$ cat src/rtl/spi_rx_pkg.sv
// Shared types and constants for the SPI DAC receiver.
// Holds the FSM state encoding, default frame/synchronizer sizes and the
// helper that sizes the bit counter so it can hold the value DATA_W.
package spi_rx_pkg;

  typedef enum logic [1:0] {
    IDLE   = 2'd0,
    ACTIVE = 2'd1,
    FULL   = 2'd2
  } state_e;

  localparam int DEF_DATA_W      = 8;
  localparam int DEF_SYNC_STAGES = 2;

  // Counter must reach DATA_W itself, hence the +1.
  function automatic int cnt_width(input int n);
    return $clog2(n + 1);
  endfunction

endpackage

$ cat src/rtl/spi_sync.sv
// Purpose: multi-flop synchronizer for one asynchronous pin, with edge detect.
// Latency: STAGES clk cycles to sync_o; rise_o/fall_o valid in the same cycle.
// Backpressure: none (free-running).
// Ports: clk, reset (async, active-high), async_i (raw pin),
//        sync_o (synchronized level), rise_o / fall_o (one-cycle edge pulses).
module spi_sync #(
  parameter int   STAGES  = 2,     // at least 2
  parameter logic RST_VAL = 1'b0   // idle level of the pin
) (
  input  logic clk,
  input  logic reset,
  input  logic async_i,
  output logic sync_o,
  output logic rise_o,
  output logic fall_o
);

  logic [STAGES-1:0] chain_q;
  logic              hist_q;

  always_ff @(posedge clk or posedge reset) begin
    if (reset) begin
      chain_q <= {STAGES{RST_VAL}};
      hist_q  <= RST_VAL;
    end else begin
      chain_q <= {chain_q[STAGES-2:0], async_i};
      hist_q  <= chain_q[STAGES-1];
    end
  end

  assign sync_o = chain_q[STAGES-1];
  assign rise_o = chain_q[STAGES-1] & ~hist_q;
  assign fall_o = ~chain_q[STAGES-1] & hist_q;

endmodule

$ cat src/rtl/spi_dac_rx.sv
// Purpose: SPI mode-0 peripheral receiver; one DATA_W-bit frame per CS_n window.
// Latency: frame lands in rx_data/rx_valid SYNC_STAGES+2 clk after the CS_n pin rises.
// Backpressure: rx_valid/rx_ready; a frame closing while rx_valid is still pending is dropped (overrun pulse).
// Ports: clk, reset (async, active-high), spi_sclk/spi_mosi/spi_cs_n (async pins),
//        rx_ready (consumer), rx_data/rx_valid (output register), busy (FSM not idle),
//        frame_err (bad bit count pulse), overrun (dropped frame pulse).
module spi_dac_rx
  import spi_rx_pkg::*;
#(
  parameter int DATA_W      = DEF_DATA_W,
  parameter int SYNC_STAGES = DEF_SYNC_STAGES
) (
  input  logic              clk,
  input  logic              reset,
  input  logic              spi_sclk,
  input  logic              spi_mosi,
  input  logic              spi_cs_n,
  input  logic              rx_ready,
  output logic [DATA_W-1:0] rx_data,
  output logic              rx_valid,
  output logic              busy,
  output logic              frame_err,
  output logic              overrun
);

  localparam int CNT_W = cnt_width(DATA_W);
  localparam logic [CNT_W-1:0] LAST_BIT = CNT_W'(DATA_W - 1);

  // Synchronized pins and edges
  logic sclk_rise, sclk_fall_unused, sclk_level_unused;
  logic cs_rise, cs_fall, cs_level_unused;
  logic s_mosi, mosi_rise_unused, mosi_fall_unused;

  spi_sync #(.STAGES(SYNC_STAGES), .RST_VAL(1'b0)) u_sync_sclk (
    .clk(clk), .reset(reset), .async_i(spi_sclk),
    .sync_o(sclk_level_unused), .rise_o(sclk_rise), .fall_o(sclk_fall_unused)
  );

  spi_sync #(.STAGES(SYNC_STAGES), .RST_VAL(1'b1)) u_sync_cs (
    .clk(clk), .reset(reset), .async_i(spi_cs_n),
    .sync_o(cs_level_unused), .rise_o(cs_rise), .fall_o(cs_fall)
  );

  spi_sync #(.STAGES(SYNC_STAGES), .RST_VAL(1'b0)) u_sync_mosi (
    .clk(clk), .reset(reset), .async_i(spi_mosi),
    .sync_o(s_mosi), .rise_o(mosi_rise_unused), .fall_o(mosi_fall_unused)
  );

  // State
  state_e              state_q, state_d;
  logic [CNT_W-1:0]    bit_cnt_q, bit_cnt_d;
  logic [DATA_W-1:0]   shift_q, shift_d;
  logic                extra_q, extra_d;
  logic                commit_q, commit_d;   // frame closed cleanly, commit next cycle
  logic                err_q, err_d;         // frame closed badly, flag next cycle
  logic [DATA_W-1:0]   rx_data_q, rx_data_d;
  logic                rx_valid_q, rx_valid_d;
  logic                frame_err_q, frame_err_d;
  logic                overrun_q, overrun_d;

  always_ff @(posedge clk or posedge reset) begin
    if (reset) begin
      state_q     <= IDLE;
      bit_cnt_q   <= '0;
      shift_q     <= '0;
      extra_q     <= 1'b0;
      commit_q    <= 1'b0;
      err_q       <= 1'b0;
      rx_data_q   <= '0;
      rx_valid_q  <= 1'b0;
      frame_err_q <= 1'b0;
      overrun_q   <= 1'b0;
    end else begin
      state_q     <= state_d;
      bit_cnt_q   <= bit_cnt_d;
      shift_q     <= shift_d;
      extra_q     <= extra_d;
      commit_q    <= commit_d;
      err_q       <= err_d;
      rx_data_q   <= rx_data_d;
      rx_valid_q  <= rx_valid_d;
      frame_err_q <= frame_err_d;
      overrun_q   <= overrun_d;
    end
  end

  always_comb begin
    state_d   = state_q;
    bit_cnt_d = bit_cnt_q;
    shift_d   = shift_q;
    extra_d   = extra_q;
    commit_d  = 1'b0;
    err_d     = 1'b0;

    unique case (state_q)
      IDLE: begin
        if (cs_fall) begin
          state_d   = ACTIVE;
          bit_cnt_d = '0;
          shift_d   = '0;
          extra_d   = 1'b0;
        end
      end
      ACTIVE: begin
        // CS_n closing wins over a coincident SCLK edge.
        if (cs_rise) begin
          state_d = IDLE;
          err_d   = 1'b1;
        end else if (sclk_rise) begin
          shift_d   = {shift_q[DATA_W-2:0], s_mosi};
          bit_cnt_d = bit_cnt_q + CNT_W'(1);
          if (bit_cnt_q == LAST_BIT) state_d = FULL;
        end
      end
      FULL: begin
        if (cs_rise) begin
          state_d = IDLE;
          if (extra_q) err_d = 1'b1;
          else         commit_d = 1'b1;
        end else if (sclk_rise) begin
          extra_d = 1'b1;
        end
      end
      default: state_d = IDLE;
    endcase

    // Output register stage; commit and error are mutually exclusive, so
    // frame_err and overrun can never pulse together.
    rx_data_d   = rx_data_q;
    rx_valid_d  = rx_valid_q;
    frame_err_d = err_q;
    overrun_d   = 1'b0;

    if (rx_valid_q && rx_ready) rx_valid_d = 1'b0;

    if (commit_q) begin
      if (rx_valid_q && !rx_ready) begin
        overrun_d = 1'b1;
      end else begin
        rx_data_d  = shift_q;
        rx_valid_d = 1'b1;
      end
    end
  end

  assign rx_data   = rx_data_q;
  assign rx_valid  = rx_valid_q;
  assign busy      = (state_q != IDLE);
  assign frame_err = frame_err_q;
  assign overrun   = overrun_q;

endmodule

$ cat config.mk
export PLATFORM = asap7
export DESIGN_NAME = spi_dac_rx
export DESIGN_NICKNAME = d
export VERILOG_FILES = /design/src/rtl/spi_rx_pkg.sv /design/src/rtl/spi_sync.sv /design/src/rtl/spi_dac_rx.sv
export SDC_FILE = /design/constraint.sdc
export NUM_CORES = 1
export LEC_CHECK = 0
export ABC_CLOCK_PERIOD_IN_PS = 160
export BUFFER_PORTS_ARGS = -buffer_cell BUFx2_ASAP7_75t_R
export CORE_UTILIZATION = 52
export CORNER = BC
export CTS_CLUSTER_SIZE = 12
export DETAILED_ROUTE_END_ITERATION = 8
export PLACE_DENSITY = 0.77
export SLEW_MARGIN = 25
export SYNTH_ARGS = -nofsm -noshare
export SYNTH_HDL_FRONTEND = slang
export SYNTH_HIERARCHICAL = 1
export SYNTH_MINIMUM_KEEP_SIZE = 0
export SYNTH_SLANG_ARGS = --single-unit
$ cat constraint.sdc
# times in ps, capacitances in fF
create_clock -name clk -period 160 [get_ports clk]
set_input_delay 8 -clock clk [delete_from_list [all_inputs] [get_ports clk]]
set_output_delay 8 -clock clk [all_outputs]
set_load 1 [all_outputs]
# Yosys cells after proc, flatten, opt, wreduce, memory -nomap -nowiden
# Cells that the tools add are included.
[classes]
addsub = 1
n_eq_ne = 11
mux = 30
bitwise_logic = 7
n_reduce_logical = 11
[op_table]
columns = ["operator", "n"]
rows = [
  ["2-to-1 mux 8 bit", 3],
  ["one-hot mux 8 bit (2 select lines)", 1],
  ["2-to-1 mux 1 bit", 14],
  ["2-to-1 mux 4 bit", 3],
  ["!= test 2 bit, second input constant", 6],
  ["AND reduction 4 bit", 3],
  ["2-to-1 mux 2 bit", 5],
  ["one-hot mux 4 bit (2 select lines)", 1],
  ["!= test 3 bit, second input constant", 2],
  ["one-hot mux 2 bit (3 select lines)", 1],
  ["nonzero test 2 bit", 3],
  ["adder 4 x 1 -> 4 bit, second input constant", 1],
  ["== test 4 x 3 -> 1 bit, second input constant", 1],
  ["NOT 1 bit", 4],
  ["one-hot mux 1 bit (2 select lines)", 2],
  ["AND 1 bit", 3],
  ["== test 2 x 1 -> 1 bit, second input constant", 1],
  ["== test 2 bit, second input constant", 1],
  ["logical AND 1 bit", 2],
  ["logical NOT 2 bit", 1],
  ["AND reduction 2 bit", 1],
  ["logical NOT 1 bit", 1],
]
[word_totals]
reg_bits = 36
input_bits = 6
out_inout_bits = 12

# Logic depth before layout (Yosys ltp)
# Gate-level depths: netlist of the first run.
[depth]
word_depth = 5
mapped_depth = 8
mapped_depth_nobuf = 6

# Cells and area by module
# Netlist of the first run, hierarchy kept.
[modules_own_cells]
columns = ["module", "n_inst", "cells_each", "area_each_um2", "seq_area_each_um2"]
rows = [
  ["spi_dac_rx", 1, 118, 18.867, 10.614],
  ["spi_sync", 3, 9, 1.589, 1.137],
]

# Worst setup path after synthesis of the first run
# No wires, ideal clock.
[synth_timing]
path_type = "register -> register"
from = "register u_sync_sclk.chain_q[1]"
to = "register bit_cnt_q[2]"
setup_time_ps = 15.4
arrival_ps = 158.8
required_time_ps = 144.6
setup_slack_ps = -14.2
path_stages_with_launch = 9
synth_period_minus_slack_ps = 174.2
cell_sequence = "DFFASRHQNx1 > INVx4 > AND2x4 > INVx1 > OR4x1 > BUFx6f > BUFx12f > OA21x2 > OAI21x1"
[synth_via]
elab_chain_cells = 3
[synth_rtl]
columns = ["element", "line", "rtl"]
rows = [
  ["from (decl)", "spi_sync.sv:18", "logic [STAGES-1:0] chain_q;"],
  ["from (signal assigned)", "spi_sync.sv:23", "chain_q <= {STAGES{RST_VAL}};"],
  ["from (signal assigned)", "spi_sync.sv:26", "chain_q <= {chain_q[STAGES-2:0], async_i};"],
  ["AND 1 bit", "spi_sync.sv:32", "assign rise_o = chain_q[STAGES-1] & ~hist_q;"],
  ["named net sclk_rise", "spi_dac_rx.sv:30", "logic sclk_rise, sclk_fall_unused, sclk_level_unused;"],
  ["!= test 2 bit (no source line)", "--", ""],
  ["AND reduction 4 bit (no source line)", "--", ""],
  ["to (signal assigned)", "spi_dac_rx.sv:75", "bit_cnt_q <= bit_cnt_d;"],
  ["to (decl)", "spi_dac_rx.sv:51", "logic [CNT_W-1:0] bit_cnt_q, bit_cnt_d;"],
]
# The timed path passes the listed nets, and every way through them passes these cells.
# A chain may end at the register's enable or synchronous reset.

# Worst setup path in the final report of the first run
[layout_timing]
from = "register u_sync_sclk.chain_q[1]"
to = "register bit_cnt_q[1]"
# The elaborated chain is that of the path after synthesis.

==> flow_summary.ini, run 1 <==
[placed_design]
place_hpwl_um = 253
routabilityCongestion = 0.502
io_buffers = 17
dp_slack_ps = -10.4
dp.cells = 246

[cells_and_area]
utilization = 0.693
fin_nets = 229
fin_cells = 272
antennaDiodeCount = 0
nFillCells = 229
drive_above_1_share = 0.375
areaGrowthSynthToFinish_pct = 29.1

[logic_synthesis]
yosys_warnings = 35
syn-cell-area_um2 = 22.9
synthCells = 141
synth.avg_cell_area_um2 = 0.163

[run_status]
status = complete, but fails checks
violations = setup timing

[clocking]
cts_num_sinks = 36
clk_pin_slew_ps = 21
cts_tree = done
cts_buffer_depth = 2
cts_made_buffers = 5
htree_levels = 2
cts_root_buf = BUFx2
insertion_delay_ps = 37

[critical_path]
worstPathMaxFanout = 7
r2r_slack_ps = -5
crit_slowest_cell = DFFASRHQNx1
path_class = register to register
worstReg2RegStart = u_sync_sclk/chain_q[1]$_DFF_PP0_
crit_path_end_kind = register
max_stage_delay_ps = 50
reg2regPathDepth = 6
cp_cell_sequence = INVx4 > AND2x4 > INVx3 > OR4x2 > AO32x1 > AO21x2
critPathBufInv = 2
cp.depth = 6
startpoint = u_sync_sclk/chain_q[1]$_DFF_PP0_
path_delay_family = simple AND/OR/NAND/NOR gates
arrival_ps = 199
crit_required_ps = 194
cp-start-kind = register

[sta]
rsz0062_at_grt = true
tightest_slew_ps = 85.3
fin_crit_sh = 1.03
max_freq_ghz = 6.05
fin_ws_ps = -5.26
finalClockSkew_ps = 2.67
fin_crit_ps = 165
slew_viol_final = 0
hold_viol = 0
slew_headroom = 0.733
timing.hold.ws_ps = 2.99
setup_violations = 11

[die]
fp.dieW_um = 8.64
core_um2 = 42.7
start_util = 0.537
die_y_um = 8.64
core.rowCount = 24
pin_count = 18
dieArea_um2 = 74.7

[routing]
viasPerCell = 5.25
drtIter0Drc = 40
vias = 1427
post-route-drc-count = 0
finalWirelength_um = 334
dr.pass1.iters = 4
wire_per_inst_um = 1.23
ant_nets = 0

[power_and_ir_drop]
power.leakage_uw = 0.0138
vdd_ir_drop_max_v = 0.00433
totalPowerFinal_uw = 666
p_per_area_nw_per_um2 = 22500

[grt]
grt_usage = 0.0615
overflow = 0
grt_max_degree = 17
grt_pass1_wl_um = 577
grt_pass1_vias = 1361

[flow_run]
maxCapViolCount = 0

[hold_path]
worstHoldStart = spi_sclk
hold_path.class = input port to register
whs_path_depth = 4
## per-stage QoR
stage / cell area [µm²] / setup TNS, ps
final: 29.6 / -42.6
after global routing: 29.6 / -73.0
after CTS: 29.6 / -28.1
after detailed placement: 27.5 / -86.7
after global placement: 27.5 / -72.5
after floorplan: 24.4 / -6.30
## sequential cells by signal, indices dropped and copies added (netlist names)
register and cells:
shift_q 8, frame_err 1, overrun 1, u_sync_sclk/chain_q 2, u_sync_cs/chain_q 2, bit_cnt_q 4
rx_data 8, extra_q 1, u_sync_cs/hist_q 1, err_q 1, state_q 2, u_sync_sclk/hist_q 1
u_sync_mosi/chain_q 2, commit_q 1, rx_valid 1
## final cells by class
class                           instances  area, µm²  area share
Clock buffer                            8      0.685      0.0232
Multi-Input combinational cell         62       6.62       0.224
Timing Repair Buffer                   49       3.98       0.134
Tie cell                               36       1.57      0.0532
Inverter                               33       1.69      0.0571
Sequential cell                        36       13.6       0.461
Tap cell                               48       1.40      0.0473
## placed cells by master, fill, tap and decap left out
| cell type | count |
|---|---|
| AND2x2 | 1 |
| AND2x4 | 2 |
| AND3x1 | 3 |
| AND4x2 | 2 |
| AO21x1 | 3 |
| AO21x2 | 1 |
| AO32x1 | 1 |
| AOI21x1 | 1 |
| AOI22x1 | 2 |
| BUFx2 | 40 |
| BUFx3 | 13 |
| BUFx6f | 3 |
| BUFx8 | 1 |
| DFFASRHQNx1 | 36 |
| INVx1 | 26 |
| INVx2 | 2 |
| INVx3 | 1 |
| INVx4 | 3 |
| INVx5 | 1 |
| NAND2x1 | 11 |
| NAND2x2 | 1 |
| NOR2x1 | 3 |
| OA21x2 | 12 |
| OAI21x1 | 3 |
| OAI22x1 | 8 |
| OR3x1 | 6 |
| OR4x1 | 1 |
| OR4x2 | 1 |
| TIEHIx1 | 36 |
## what timing repair did
item	4_1_cts	5_1_grt
endpoints found under the hold margin	25	0
gates resized for setup	5	0
pin swaps	2	3
setup endpoints to repair	11	11
hold buffers	16	0
setup buffers	2	0
## tightest hold or removal path: cells and delay by family
kind                   cells  cell delay, ps
buffers and inverters      4              46
## where the power goes
group	total [µW]	internal [µW]	switching, µW
Combinational	186	92.6	93.5
Sequential	292	270	22.1
Clock	188	85.8	102
## final timing paths
path / to
max: bit_cnt_q[1]$_DFFE_PP0P_
min: u_sync_sclk/chain_q[0]$_DFF_PP0_
max reg2reg: bit_cnt_q[1]$_DFFE_PP0P_
min reg2reg: frame_err$_DFF_PP0_
max in group asynchronous: rx_data[7]$_DFFE_PP0P_
min in group asynchronous: u_sync_sclk/chain_q[0]$_DFF_PP0_
## metal layers
layer | GRT usage | wire [µm]
M7 | 0 | 0
M6 | 0 | 0
M5 | 0.0239 | 11
M4 | 0.0267 | 21
M3 | 0.133 | 182
M2 | 0.116 | 119
Power figures use the tool's default switching activity.
==> run 2, diff against run 1 <==
--- a/config.mk
+++ b/config.mk
@@ -7,12 +7,13 @@
 export LEC_CHECK = 0
 export ABC_CLOCK_PERIOD_IN_PS = 160
 export BUFFER_PORTS_ARGS = -buffer_cell BUFx2_ASAP7_75t_R
+export CORE_ASPECT_RATIO = 1.1
 export CORE_UTILIZATION = 52
 export CORNER = BC
 export CTS_CLUSTER_SIZE = 12
 export DETAILED_ROUTE_END_ITERATION = 8
 export PLACE_DENSITY = 0.77
-export SLEW_MARGIN = 25
+export SLEW_MARGIN = 20
 export SYNTH_ARGS = -nofsm -noshare
 export SYNTH_HDL_FRONTEND = slang
 export SYNTH_HIERARCHICAL = 1
==> run 2 against run 1 <==
Net effect:
- the flow still finishes with violations (setup timing)
- utilization rose by 1.6 points
- wire length down 2.4%
- via count decreased by 1.8%
- global-route usage down 0.077 points
- cell area increased by 1.3%
- clock skew up 0.64 ps
- setup slack better by 1.3 ps
- sequential power hardly changed
- power grew 10%
- critical path type unchanged
- largest cell class unchanged
==> flow_summary.ini, run 2 (same netlist as run 1, synthesis figures left out) <==
[routing]
wire_per_inst_um = 1.18
finalWirelength_um = 326
viasPerCell = 5.08
ant_nets = 0
post-route-drc-count = 0
drtIter0Drc = 6
dr.pass1.iters = 5
vias = 1401

[grt]
grt_pass1_wl_um = 556
grt_max_degree = 29
grt_pass1_vias = 1341
grt_util_m3 = 0.128
use_m2 = 0.111
grt_usage = 0.0607
gr-usage-m4 = 0.0334
gr-max-usage-layer = M3
overflow = 0

[cells_and_area]
antennaDiodeCount = 0
areaGrowthSynthToFinish_pct = 30.8
utilization = 0.709
layout_common_cells = 40 x BUFx2, 36 x DFFASRHQNx1, 36 x TIEHIx1
fin_nets = 231
design_area_um2 = 30.0
final_common_cell = BUFx2
drive_above_1_share = 0.376

[placed_design]
place_hpwl_um = 246
io_buffers = 17
routabilityCongestion = 0.487
dpl_cell_area_um2 = 27.3

[power_and_ir_drop]
internal-power_uw = 512
switchingPower_uw = 223
pwr-share-comb = 0.245
p_per_area_nw_per_um2 = 24500
clkPwrFrac = 0.358
p_sw_frac = 0.303
p_seq_frac = 0.398
power.leakage_uw = 0.0141
vdd_ir_drop_max_v = 0.00687
totalPowerFinal_uw = 736

[sta]
slew_headroom = 0.802
finalClockSkew_ps = 3.31
fin_ws_ps = -3.95
fin_crit_sh = 1.02
setup_violations = 10
final.setup.tns_ps = -33.9
fin_crit_ps = 164
hold_viol = 0
max_freq_ghz = 6.10
tightest_slew_ps = 63.3
slew_viol_final = 0
rsz0062_at_grt = true

[clocking]
cts_buffer_depth = 2
cts_made_buffers = 5
insertion_delay_ps = 38
clk_pin_slew_ps = 23
cts_num_sinks = 36
htree_levels = 2
cts_root_buf = BUFx2
cts_tree = done

[die]
pin_count = 18
core.rowCount = 25
fp.dieW_um = 8.33
die_y_um = 8.97
start_util = 0.542
core_um2 = 42.3
dieArea_um2 = 74.7

[critical_path]
path_class = register to register
cp-start-kind = register
crit_path_end_kind = register
worstPathMaxFanout = 9
crit_required_ps = 184
arrival_ps = 188

[run_status]
violations = setup timing
status = complete, but fails checks

[flow_run]
maxCapViolCount = 0

[hold_path]
hold_path.class = input port to register
## run 2: changes by cell type in the layout (fill, tap and decap cells not counted), sizes merged
cell  change
BUF       +2
## run 2: area by class of cell
class / instances / area (µm²)
tie cells: 36 / 1.57
multi-input cells: 62 / 6.62
clock buffers: 8 / 1.01
flip-flops and latches: 36 / 13.6
well taps: 50 / 1.46
inverters: 33 / 1.68
fillers: 214 / 12.3
repair buffers: 51 / 4.01
## run 2: metrics by stage
step           worst slack [ps]  hold slack (ps)  instances
6_report                  -3.95             2.34        276
5_1_grt                   -7.09            0.743        276
4_1_cts                   -3.28            0.894        273
3_5_place_dp              -11.7             9.28        247
3_3_place_gp              -8.55             9.16        247
2_1_floorplan             -6.30            -5.11        173
## run 2: power by group through the flow
stage / Sequential [µW] / Clock [µW] / Combinational, µW
after floorplan: 306 / 0 / 117
after global placement: 299 / 0 / 165
after detailed placement: 300 / 0 / 168
after CTS: 293 / 266 / 178
after global routing: 294 / 275 / 189
final: 292 / 263 / 180
## run 2: per-layer routing
layer | part of all wire | wire [µm] | up-vias
M1 | - | - | 571
M2 | 0.34 | 110 | 756
M3 | 0.54 | 177 | 64
M4 | 0.086 | 28 | 10
M5 | 0.031 | 10 | 0
M6 | 0 | 0 | 0
M7 | 0 | 0 | -
## run 2: path summary, 6_finish.rpt
kind | depth (start not counted) | startpoint | end | slack [ps]
setup / recovery | 6 | u_sync_sclk/chain_q[1]$_DFF_PP0_ | shift_q[0]$_DFFE_PP0P_ | -4
hold / removal | 4 | spi_mosi | u_sync_mosi/chain_q[0]$_DFF_PP0_ | 2
setup reg to reg | 6 | u_sync_sclk/chain_q[1]$_DFF_PP0_ | shift_q[0]$_DFFE_PP0P_ | -4
hold reg to reg | 1 | err_q$_DFF_PP0_ | frame_err$_DFF_PP0_ | 32
max in group asynchronous | 5 | reset | frame_err$_DFF_PP0_ | 126
min in group asynchronous | 5 | reset | u_sync_sclk/chain_q[0]$_DFF_PP0_ | 6
## run 2: repair_timing
item | 4_1_cts | 5_1_grt
gates resized for setup | 4 | 0
hold endpoints to repair | 41 | 2
hold buffers | 16 | 2
pin swaps | 2 | 2
endpoints found under the setup margin | 11 | 11
setup buffers | 2 | 1
## run 2: critical path, stage by stage, from the launching register on
cell and delay, ps:
DFFASRHQNx1 51, INVx4 8, AND2x4 15, INVx3 5, OR4x2 37, BUFx6f 22, OAI22x1 10
